--- src/rtl/i2s_rx_frontend.sv ---
// I2S receiver: oversamples BCLK/LRCK/SDATA on the master clock and forwards one channel per rclk rise.
// Latency: data_out one cycle after a detected rclk edge. There is no backpressure: a missed sample raises overrun and a reused one raises underrun.
module i2s_rx_frontend #(
    parameter int WORD_W      = 24,
    parameter int SLOT_W      = 32,
    parameter int LOCK_FRAMES = 4
) (
    input  logic                     clock,
    input  logic                     rstn,
    input  logic                     bclk_in,
    input  logic                     lrck_in,
    input  logic                     sdata_in,
    input  logic                     ch_sel,
    input  logic                     rclk_in,
    output logic signed [WORD_W-1:0] data_out,
    output logic                     locked,
    output logic                     frame_err,
    output logic                     underrun,
    output logic                     overrun
);
    localparam int BIT_W   = $clog2(WORD_W);
    localparam int SLOT_CW = $clog2(SLOT_W + 1);
    localparam int GOOD_W  = $clog2(LOCK_FRAMES + 1);
    localparam logic [BIT_W-1:0]   LAST_BIT = BIT_W'(WORD_W - 1);
    localparam logic [SLOT_CW-1:0] SLOT_MAX = SLOT_CW'(SLOT_W);
    localparam logic [GOOD_W-1:0]  GOOD_MAX = GOOD_W'(LOCK_FRAMES);

    localparam logic [1:0] IDLE  = 2'd0;
    localparam logic [1:0] SHIFT = 2'd1;
    localparam logic [1:0] PAD   = 2'd2;

    // BCLK and rclk carry a third history flop for edge detection; LRCK and SDATA are only sampled
    logic [2:0] bclk_s, rclk_s;
    logic [1:0] lrck_s, sdata_s;

    logic [1:0]         state;
    logic               primed, lrck_prev, chan, ch_sel_q, fresh;
    logic [BIT_W-1:0]   bit_cnt;
    logic [SLOT_CW-1:0] slot_cnt;
    logic [GOOD_W-1:0]  good_cnt;
    logic [WORD_W-1:0]  shift_reg, hold_reg, word;
    logic               bclk_rise, rclk_rise, lr_chg, commit, commit_sel, err;

    assign bclk_rise  = bclk_s[1] & ~bclk_s[2];
    assign rclk_rise  = rclk_s[1] & ~rclk_s[2];
    assign lr_chg     = primed && (lrck_s[1] != lrck_prev);
    assign word       = {shift_reg[WORD_W-2:0], sdata_s[1]};
    assign commit     = bclk_rise && (state == SHIFT) && !lr_chg && (bit_cnt == LAST_BIT);
    assign commit_sel = commit && (chan == ch_sel);
    assign err        = bclk_rise && (((state == SHIFT) && lr_chg) ||
                                      ((state == PAD) && !lr_chg && (slot_cnt == SLOT_MAX)));
    assign locked     = (good_cnt == GOOD_MAX);

    always_ff @(posedge clock or negedge rstn) begin
        if (!rstn) begin
            bclk_s  <= '0;
            rclk_s  <= '0;
            lrck_s  <= '0;
            sdata_s <= '0;
        end else begin
            bclk_s  <= {bclk_s[1:0], bclk_in};
            rclk_s  <= {rclk_s[1:0], rclk_in};
            lrck_s  <= {lrck_s[0], lrck_in};
            sdata_s <= {sdata_s[0], sdata_in};
        end
    end

    // The rise on which the new LRCK level is first seen carries the I2S delay bit; capture starts on the next rise
    always_ff @(posedge clock or negedge rstn) begin
        if (!rstn) begin
            state     <= IDLE;
            primed    <= 1'b0;
            lrck_prev <= 1'b0;
            chan      <= 1'b0;
            bit_cnt   <= '0;
            slot_cnt  <= '0;
            shift_reg <= '0;
        end else if (bclk_rise) begin
            primed    <= 1'b1;
            lrck_prev <= lrck_s[1];
            if (slot_cnt != SLOT_MAX) slot_cnt <= slot_cnt + 1'b1;
            if (lr_chg) begin
                state    <= SHIFT;
                chan     <= lrck_s[1];
                bit_cnt  <= '0;
                slot_cnt <= SLOT_CW'(1);
            end else begin
                case (state)
                    SHIFT: begin
                        shift_reg <= word;
                        bit_cnt   <= bit_cnt + 1'b1;
                        if (bit_cnt == LAST_BIT) state <= PAD;
                    end
                    PAD: if (slot_cnt == SLOT_MAX) state <= IDLE;
                    default: ;
                endcase
            end
        end
    end

    always_ff @(posedge clock or negedge rstn) begin
        if (!rstn) begin
            ch_sel_q  <= 1'b0;
            good_cnt  <= '0;
            hold_reg  <= '0;
            fresh     <= 1'b0;
            data_out  <= '0;
            frame_err <= 1'b0;
            underrun  <= 1'b0;
            overrun   <= 1'b0;
        end else begin
            ch_sel_q  <= ch_sel;
            frame_err <= err;
            underrun  <= 1'b0;
            overrun   <= 1'b0;
            // A channel switch needs a fresh lock on the new stream
            if (err || (ch_sel != ch_sel_q)) good_cnt <= '0;
            else if (commit_sel && !locked) good_cnt <= good_cnt + 1'b1;
            if (commit_sel) hold_reg <= word;
            if (rclk_rise) begin
                data_out <= locked ? (commit_sel ? word : hold_reg) : '0;
                underrun <= locked && !fresh && !commit_sel;
                fresh    <= 1'b0;
            end else if (commit_sel) begin
                overrun <= fresh;
                fresh   <= 1'b1;
            end
        end
    end
endmodule

--- config.mk ---
export PLATFORM = ihp-sg13g2
export DESIGN_NAME = i2s_rx_frontend
export DESIGN_NICKNAME = d
export VERILOG_FILES = /design/src/rtl/i2s_rx_frontend.sv
export SDC_FILE = /design/constraint.sdc
export NUM_CORES = 1
export LEC_CHECK = 0
export ABC_CLOCK_PERIOD_IN_PS = 3970
export BUFFER_PORTS_ARGS = -buffer_cell sg13g2_buf_2
export CAP_MARGIN = 20
export CORE_MARGIN = 22
export CORE_UTILIZATION = 50
export DETAILED_ROUTE_END_ITERATION = 10
export PLACE_DENSITY = 0.71
export RECOVER_POWER = 25
export SLEW_MARGIN = 20
export SYNTH_ARGS = -nofsm -noshare
export SYNTH_HDL_FRONTEND = slang
export SYNTH_SLANG_ARGS = --single-unit
--- constraint.sdc ---
create_clock -name clock -period 3.97 [get_ports clock]
set_clock_uncertainty 0.15 [all_clocks]
set_input_delay 0.397 -clock clock [delete_from_list [all_inputs] [get_ports clock]]
set_output_delay 0.397 -clock clock [all_outputs]
set_load 0.1 [all_outputs]
==> run_results.csv, run 1 <==
group,metric,value,unit
status,outcome,"finished, violations left",
status,violations,"fanout limit",
cts,cts_buffers,17,
logic_synthesis,syn-cell-area,0.00771,mm^2
timing,hold_viol,0,
timing,setup_tns,0,ns
logic_synthesis,syn_inst,316,
critical_path,cp_common_cell,"buf_1",
cts,cts_tree,"built",
power_and_ir_drop,p_leak,0.455,uW
power_and_ir_drop,ir_drop,3010,uV
logic_synthesis,synth_xor_area_frac,0.00941,
critical_path,critPathArrivalTime,1.97,ns
grt,overflow,0,
die,std_cell_rows,32,
placed_design,place_congestion,0.496,
cells_and_area,layout_common_cells,"dfrbpq_1 (105), mux2_1 (50), buf_1 (34)",
logic_synthesis,netlist.area_leader.share,0.667,
detailed_routing,drtIter0Drc,119,
critical_path,end_kind,"flop",
die,initial_core_util,0.515,
cells_and_area,n_antenna_cell,0,
cts,path_clk_slew,0.04,ns
logic_synthesis,synth_comb_area_leader,"multiplexers",
cts,cts_hold_buf,4,
cells_and_area,final_common_cell,"dfrbpq_1",
cells_and_area,area_growth,10.8,%
timing,fin_crit,1.90,ns
cts,cts-root-buf,"buf_4",
logic_synthesis,ys.warnings.count,1,
grt,antenna_found_initial,0,
detailed_routing,dr.pass1.iters,4,
logic_synthesis,synth_simple_gate_area_frac,0.0967,
detailed_routing,drt_wl_total,10500,um
cts,cts.path.max_buffers,2,
die,tap_cells,0,
cts,cts.repair.resized,0,
critical_path,worstSetupStartpointType,"flop",
timing,slew_headroom,0.857,
cts,numClockSinks,105,
die,ios,35,
cells_and_area,layout-drive-gt1-share,0.139,
logic_synthesis,synth_nets,323,
power_and_ir_drop,p_per_area,259,mW/mm^2
grt,grt.total_usage,0.0526,
run,cap_violations,0,
logic_synthesis,synth_compound_area_frac,0.0800,
timing,rsz0062_at_grt,"no",
grt,grt_pass1_vias,2748,
logic_synthesis,synth_mux_area_frac,0.118,
logic_synthesis,avgSynthCellArea,24.4,um^2
placed_design,io_buffers,34,
grt,grt_start_max_net_pins,17,
cells_and_area,final_cells,396,
critical_path,crit_type,"flop to flop",
die,dieArea,0.0283,mm^2
logic_synthesis,synth.distinct_cells,31,
detailed_routing,vias,2500,
power_and_ir_drop,power,2210,uW
critical_path,required,4.04,ns
placed_design,dp.final_hpwl,7490,um
detailed_routing,drc,0,
die,die_height,168,um
timing,fmax,527,MHz
timing,finalSetupViolations,0,
min_path,min_path_type,"input pin to flop",
timing,drv_fanout,1,
critical_path,crit_path_max_incr_delay,0.27,ns
detailed_routing,viasPerCell,6.31,
cts,clk_latency,0.34,ns
grt,grt_pass1_wl,17200,um
cts,cts_htree_levels,4,
cells_and_area,nNetsFinal,398,
logic_synthesis,ys_ff_latch,105,
detailed_routing,wl_metal4,179,um
logic_synthesis,synth-seq-area-share,0.667,
critical_path,crit_fanout,8,
timing,drv_slew,0,
timing,post-route-period-util,0.478,
cts,cts_setup_buffers,0,
timing,tightestPinTransition,0.358,ns
detailed_routing,wl_per_cell,26.6,um
critical_path,crit_family,"simple AND/OR/NAND/NOR gates",
detailed_routing,ant_nets,0,
die,coreArea,0.0150,mm^2
critical_path,critPathSlowestCell,"and3_1",
logic_synthesis,yosys.area.top_type,"dfrbpq_1",
detailed_routing,wl_metal2,5440,um
die,die_w,168,um
critical_path,crit_chain,"nand2b_1 > nor2_2 > and3_1 > buf_1 > buf_1 > mux2_1 > a21o_1",
placed_design,dp_cells,368,
logic_synthesis,synthTopCellsByArea,"dfrbpq_1 (67%), mux2_1 (12%), a21o_1 (4.0%)",
detailed_routing,wl_metal3,4910,um
critical_path,path_buf_inv,2,
[Yosys cell counts]
cell type  count
a21o_1        24
a21oi_1        6
a221oi_1       2
a22oi_1        1
and2_1        30
and3_1         3
buf_1          9
buf_16         2
buf_2          2
buf_8          1
dfrbpq_1     105
inv_1          5
mux2_1        50
nand2_1        7
nand2_2        1
nand2b_1       4
nand2b_2       1
nand3_1        7
nand3b_1       2
nand4_1        1
nor2_1        12
nor2_2         2
nor2b_1        1
nor3_1         3
nor3_2         1
nor4_1         2
nor4_2         1
o21ai_1       24
or2_1          2
xnor2_1        2
xor2_1         3
[stage by stage]
stage | area [um^2] | util | worst slack (ns) | hold WS [ns]
final | 8550 | 0.570 | 2.07 | 0.0360
after global routing | 8550 | 0.570 | 1.92 | 0.0239
after CTS | 8550 | 0.571 | 2.05 | 0.00924
after detailed placement | 8050 | 0.538 | 1.92 | 0.0342
after global placement | 8050 | 0.538 | 1.94 | 0.0344
after floorplan | 7710 | - | 2.17 | 0.0336
[where the power goes]
part	switching (uW)	internal, uW
Clock	243	309
Combinational	57.1	50.3
Sequential	35.8	1510
Total	336	1870
[path summary, 6_finish.rpt]
| kind | startpoint | to | slack [ns] | depth (start not counted) |
|---|---|---|---|---|
| setup reg to reg | bclk_s[2]$_DFF_PN0_ | data_out[20]$_DFFE_PN0P_ | 2.07 | 7 |
| hold reg to reg | bclk_s[0]$_DFF_PN0_ | bclk_s[1]$_DFF_PN0_ | 0.04 | 0 |
| hold / removal | ch_sel | ch_sel_q$_DFF_PN0_ | 0.04 | 1 |
| min in group asynchronous | rstn | lrck_s[0]$_DFF_PN0_ | 0.24 | 1 |
| max in group asynchronous | rstn | fresh$_DFFE_PN0P_ | 2.50 | 5 |
| setup / recovery | bclk_s[2]$_DFF_PN0_ | data_out[20]$_DFFE_PN0P_ | 2.07 | 7 |
[layout make-up]
class | count | area, um^2
Sequential cell | 105 | 5140
Multi-Input combinational cell | 192 | 2340
Clock buffer | 17 | 392
Inverter | 5 | 27.2
Clock inverter | 7 | 38.1
Timing Repair Buffer | 70 | 602
Fill cell | 754 | 6430
[layer usage]
layer | track usage | part of all wire | vias up
Metal4 | 0 | 0.017 | 0
Metal2 | 0.128 | 0.52 | 1130
Metal5 | 0 | 0 | -
Metal1 | - | - | 1335
Metal3 | 0.0872 | 0.47 | 35
[worst register-to-register path, stage delays in order, from the launching register on]
cell and delay, ns:
dfrbpq_1 0.17, nand2b_1 0.23, nor2_2 0.16, and3_1 0.27, buf_1 0.26, buf_1 0.23
mux2_1 0.21, a21o_1 0.11
[cell families (layout without fill, tap and decap cells)]
kind of cell / count (synthesis) / count (layout)
flip-flops: 105 / 105
AND/OR/NAND/NOR: 80 / 80
multiplexers: 50 / 50
buffers and inverters: 19 / 99
XOR/XNOR: 5 / 5
AO/OA/AOI/OAI: 57 / 57
No activity file was read; power rests on OpenSTA's default activity.
==> run 2, diff against run 1 <==
- ABC_CLOCK_PERIOD_IN_PS: 3970 -> 1700
- PLACE_DENSITY: 0.71 -> 0.74
- clock period: 3.97 -> 1.7 ns (I/O delays scaled with it)
==> run 2 against run 1 <==
- the run still ends with fanout limit unresolved
- final cell count is 2.8% higher
- non-clock buffer count rose by 11
- via count is 0.84% higher
- routed wire length is 3.3% higher
- combinational power is 150% higher
- core utilization up 1.2 points
- sequential power rose by 130%
- clock power is 140% higher
- sequential cell count unchanged
- total power is 130% higher
- global-route usage grew 0.16 points
- sequential share of layout area shrank 1.3 points
- critical path type is now input pin to flop
- highest routed layer unchanged
==> run_results.csv, run 2 (synthesis results as in run 1) <==
group,metric,value,unit
detailed_routing,drtIter0Drc,85,
cts,cts.repair.resized,0,
cts,cts-root-buf,"buf_4",
detailed_routing,dr.pass1.iters,4,
cells_and_area,layout_common_cells,"dfrbpq_1 (105), mux2_1 (50), buf_1 (36)",
grt,overflow,0,
cts,cts_setup_buffers,0,
critical_path,crit_family,"buffers and inverters",
power_and_ir_drop,swShare,0.154,
power_and_ir_drop,pwr-share-seq,0.698,
cts,path_clk_slew,0.04,ns
timing,tightestPinTransition,0.437,ns
power_and_ir_drop,p_clk_frac,0.250,
timing,hold_viol,0,
timing,drv_fanout,1,
cells_and_area,final_common_cell,"dfrbpq_1",
timing,post-route-period-util,0.925,
die,die_w,168,um
timing,fmax,636,MHz
grt,antenna_found_initial,0,
power_and_ir_drop,p_comb_frac,0.051,
die,die_height,168,um
placed_design,dp.final_hpwl,7910,um
critical_path,crit_type,"input pin to flop",
detailed_routing,ant_nets,0,
power_and_ir_drop,p_per_area,594,mW/mm^2
critical_path,startpoint,"ch_sel",
grt,grt.total_usage,0.0542,
cts,cts_tree,"built",
cells_and_area,nNetsFinal,409,
status,outcome,"finished, violations left",
detailed_routing,drt_wl_total,10900,um
grt,grt_start_max_net_pins,17,
critical_path,r2r_end,"data_out[6]$_DFFE_PN0P_",
cells_and_area,area_growth,13.2,%
grt,grt_pass1_wl,17500,um
cts,cts_htree_levels,4,
timing,setup_tns,0,ns
die,std_cell_rows,32,
min_path,min_path_type,"flop to flop",
placed_design,io_buffers,34,
timing,hold_ws,0.0416,ns
critical_path,crit_fanout,8,
detailed_routing,drc,0,
cells_and_area,n_antenna_cell,0,
critical_path,r2r_cells,6,
critical_path,worstSetupStartpointType,"input pin",
status,violations,"fanout limit",
critical_path,crit_chain,"dlygate4sd3_1 > buf_1 > xor2_1 > nor3_2 > and3_1 > buf_8 > mux2_1 > a21o_1",
cells_and_area,layout-drive-gt1-share,0.155,
power_and_ir_drop,p_int,4380,uW
critical_path,r2r_start,"state[1]$_DFFE_PN0P_",
die,initial_core_util,0.515,
detailed_routing,wl_per_cell,26.7,um
detailed_routing,vias,2521,
critical_path,r2r_slack,0.17,ns
detailed_routing,viasPerCell,6.19,
cts,cts_buffers,17,
critical_path,critPathArrivalTime,1.65,ns
timing,drv_slew,0,
min_path,holdPathEnd,"bclk_s[1]$_DFF_PN0_",
min_path,min_path_cells,0,
cells_and_area,fillers,757,
cts,clk_latency,0.34,ns
die,tap_cells,0,
die,coreArea,0.0150,mm^2
timing,slew_headroom,0.826,
critical_path,end_kind,"flop",
placed_design,place_congestion,0.492,
die,ios,35,
critical_path,path_buf_inv,3,
critical_path,required,1.78,ns
timing,fin_crit,1.57,ns
power_and_ir_drop,p_sw,800,uW
timing,rsz0062_at_grt,"no",
cts,cts.path.max_buffers,2,
critical_path,crit_path_max_incr_delay,0.35,ns
grt,grt_pass1_vias,2759,
cts,numClockSinks,105,
timing,finalSetupViolations,0,
run,cap_violations,0,
critical_path,critPathSlowestCell,"dlygate4sd3_1",
die,dieArea,0.0283,mm^2
min_path,min_from,"bclk_s[0]$_DFF_PN0_",
power_and_ir_drop,ir_drop,6150,uV
power_and_ir_drop,p_leak,0.445,uW
run 2: metrics by stage:
step | cell area (um^2) | util | total power, uW | std cells | worst slack, ns
after global placement | 8200 | 0.548 | 3900 | 377 | 0.188
after floorplan | 7720 | - | 3800 | 316 | 0.385
after detailed placement | 8200 | 0.548 | 3910 | 377 | 0.160
after global routing | 8730 | 0.583 | 5340 | 407 | 0.0900
after CTS | 8730 | 0.583 | 5210 | 407 | 0.146
final | 8730 | 0.583 | 5180 | 407 | 0.127
run 2: metal layers:
layer,part of all wire,vias to the layer above,global-route usage,wire length (um)
Metal1,-,1366,-,-
Metal3,0.43,21,0.0850,4720
Metal2,0.56,1134,0.137,6040
Metal4,0.011,0,0.00112,124
Metal5,0,-,0,0
run 2: how the worst max path moves through the flow:
stage                                    to  slack (ns)  depth (start not counted)
global route        data_out[6]$_DFFE_PN0P_        0.09                          6
CTS                 data_out[6]$_DFFE_PN0P_        0.15                          8
global placement    data_out[6]$_DFFE_PN0P_        0.19                          7
floorplan           good_cnt[0]$_DFFE_PN0P_        0.39                          4
detailed placement  data_out[0]$_DFFE_PN0P_        0.16                          7
finish              data_out[6]$_DFFE_PN0P_        0.13                          8
run 2: layout make-up:
| class | count | area (um^2) | area share |
|---|---|---|---|
| sequential | 105 | 5140 | 0.589 |
| multi-input combinational | 192 | 2350 | 0.269 |
| timing repair buffer | 81 | 777 | 0.0890 |
| clock buffer | 17 | 392 | 0.0449 |
| clock inverter | 7 | 38.1 | 0.00437 |
| inverter | 5 | 27.2 | 0.00312 |
run 2: power groups by stage:
stage,registers (uW),clock network (uW),logic [uW]
6_report,3620,1300,266
5_1_grt,3630,1410,294
4_1_cts,3620,1330,268
3_5_place_dp,3650,0,256
3_3_place_gp,3650,0,249
2_1_floorplan,3630,0,167
run 2: what timing repair did:
item                       in CTS  in global routing
hold endpoints to repair        8                  0
setup endpoints to repair       0                  0
hold buffers                    6                  0
==> run 3, diff against run 2 <==
==> constraint.sdc (replaced) <==
create_clock -name clock -period 1.7 [get_ports clock]
set_clock_uncertainty 0.15 [all_clocks]
set_input_delay 0.34 -clock clock [delete_from_list [all_inputs] [get_ports clock]]
set_output_delay 0.34 -clock clock [all_outputs]
set_load 0.1 [all_outputs]
==> run 3 against run 2 <==
- the flow still finishes with violations (fanout limit)
- count of clock-buffer cells in the layout did not move
- global-route usage about the same
- routed wire length shrank 0.83%
- final area rose by 0.12%
- critical endpoint is now data_out[8]$_DFFE_PN0P_
- highest routed layer unchanged
==> run_results.csv, run 3 (synthesis results as in run 1) <==
group,metric,value,unit
status,violations,"fanout limit",
timing,setup_tns,0,ns
detailed_routing,dr.pass1.iters,4,
detailed_routing,ant_nets,0,
die,die_w,168,um
power_and_ir_drop,power,5170,uW
detailed_routing,vias,2556,
grt,grt_pass1_vias,2837,
grt,antenna_found_initial,0,
detailed_routing,drt_wl_total,10800,um
critical_path,r2r_start,"bit_cnt[3]$_DFFE_PN0P_",
die,initial_core_util,0.515,
cells_and_area,n_antenna_cell,0,
critical_path,crit_fanout,6,
timing,hold_viol,0,
placed_design,dp.final_hpwl,7800,um
placed_design,io_buffers,34,
cts,cts_buffers,17,
timing,rsz0062_at_grt,"no",
detailed_routing,wl_per_cell,26.3,um
grt,overflow,0,
critical_path,worstSetupStartpointType,"input pin",
grt,grt.total_usage,0.0546,
cells_and_area,seqCellArea,0.00514,mm^2
cts,path_clk_slew,0.04,ns
power_and_ir_drop,p_per_area,592,mW/mm^2
cts,cts_tree,"built",
critical_path,startpoint,"ch_sel",
die,dieArea,0.0283,mm^2
timing,fin_crit,1.63,ns
cells_and_area,area_growth,13.3,%
cells_and_area,final_cells,410,
grt,grt_start_max_net_pins,17,
cells_and_area,fillers,749,
power_and_ir_drop,ir_drop,5040,uV
cells_and_area,multi_input_area,0.00235,mm^2
detailed_routing,drc,0,
cts,cts_setup_buffers,0,
critical_path,crit_type,"input pin to flop",
die,std_cell_rows,32,
cells_and_area,post-route-util,0.583,
critical_path,required,1.77,ns
timing,slew_headroom,0.878,
critical_path,critPathArrivalTime,1.71,ns
cts,cts.path.max_buffers,2,
timing,tightestPinTransition,0.306,ns
detailed_routing,drtIter0Drc,103,
die,ios,35,
cells_and_area,layout_common_cells,"dfrbpq_1 (105), mux2_1 (50), buf_1 (41)",
placed_design,place_congestion,0.489,
die,die_height,168,um
grt,grt_pass1_wl,17700,um
die,coreArea,0.0150,mm^2
cells_and_area,final_common_cell,"dfrbpq_1",
cts,numClockSinks,105,
status,outcome,"finished, violations left",
power_and_ir_drop,p_leak,0.447,uW
critical_path,end_kind,"flop",
min_path,min_from,"lrck_s[0]$_DFF_PN0_",
die,tap_cells,0,
cells_and_area,layout-drive-gt1-share,0.154,
placed_design,dp_cells,381,
cts,cts-root-buf,"buf_4",
detailed_routing,viasPerCell,6.23,
timing,drv_slew,0,
timing,fmax,612,MHz
timing,drv_fanout,1,
cts,cts_htree_levels,4,
timing,finalSetupViolations,0,
cts,clk_latency,0.34,ns
min_path,min_path_type,"flop to flop",
cells_and_area,nNetsFinal,412,
timing,post-route-period-util,0.962,
run,cap_violations,0,
## run 3: layout make-up
cell class                 instances  share of cell area
clock inverter                     7             0.00436
timing repair buffer              84              0.0901
sequential                       105               0.589
clock buffer                      17              0.0449
inverter                           5             0.00311
multi-input combinational        192               0.269
## run 3: report_power, final
group,total [uW],switching [uW],internal [uW]
combinational,262,139,123
clock,1290,569,722
sequential,3620,88.1,3530
total,5170,795,4380
## run 3: routing by layer
layer	wire [um]	global-route usage	part of all wire	vias to the layer above
Metal5	0	0	0	-
Metal4	78	0	0.0072	0
Metal3	4930	0.0911	0.46	15
Metal2	5790	0.132	0.54	1172
Metal1	-	-	-	1369
## run 3: final timing paths
path / depth (start not counted) / end / slack (ns)
min in group asynchronous: 2 / shift_reg[12]$_DFFE_PN0P_ / 0.31
max in group asynchronous: 5 / shift_reg[18]$_DFFE_PN0P_ / 0.55
min: 0 / lrck_s[1]$_DFF_PN0_ / 0.04
max reg2reg: 6 / data_out[8]$_DFFE_PN0P_ / 0.26
min reg2reg: 0 / lrck_s[1]$_DFF_PN0_ / 0.04
max: 8 / data_out[8]$_DFFE_PN0P_ / 0.07
## run 3: what timing repair did
action                                  CTS  global route
hold buffers                              5             0
endpoints found under the hold margin     5             0
endpoints found under the setup margin    0             3
resized for setup                         0             1
## run 3: stage by stage
step           instance area [um^2]  worst slack (ns)  hold WS, ns
6_report                       8740            0.0654       0.0440
3_3_place_gp                   8240            0.0848       0.0343
4_1_cts                        8760            0.0332       0.0446
5_1_grt                        8740            0.0349       0.0465
2_1_floorplan                  7720             0.302       0.0336
3_5_place_dp                   8250            0.0552       0.0342
## run 3: critical path, cell delays in order
cell	delay (ns)
dlygate4sd3_1	0.36
buf_1	0.10
xor2_1	0.13
nor3_2	0.12
and3_2	0.25
buf_1	0.13
mux2_1	0.18
a21o_1	0.11
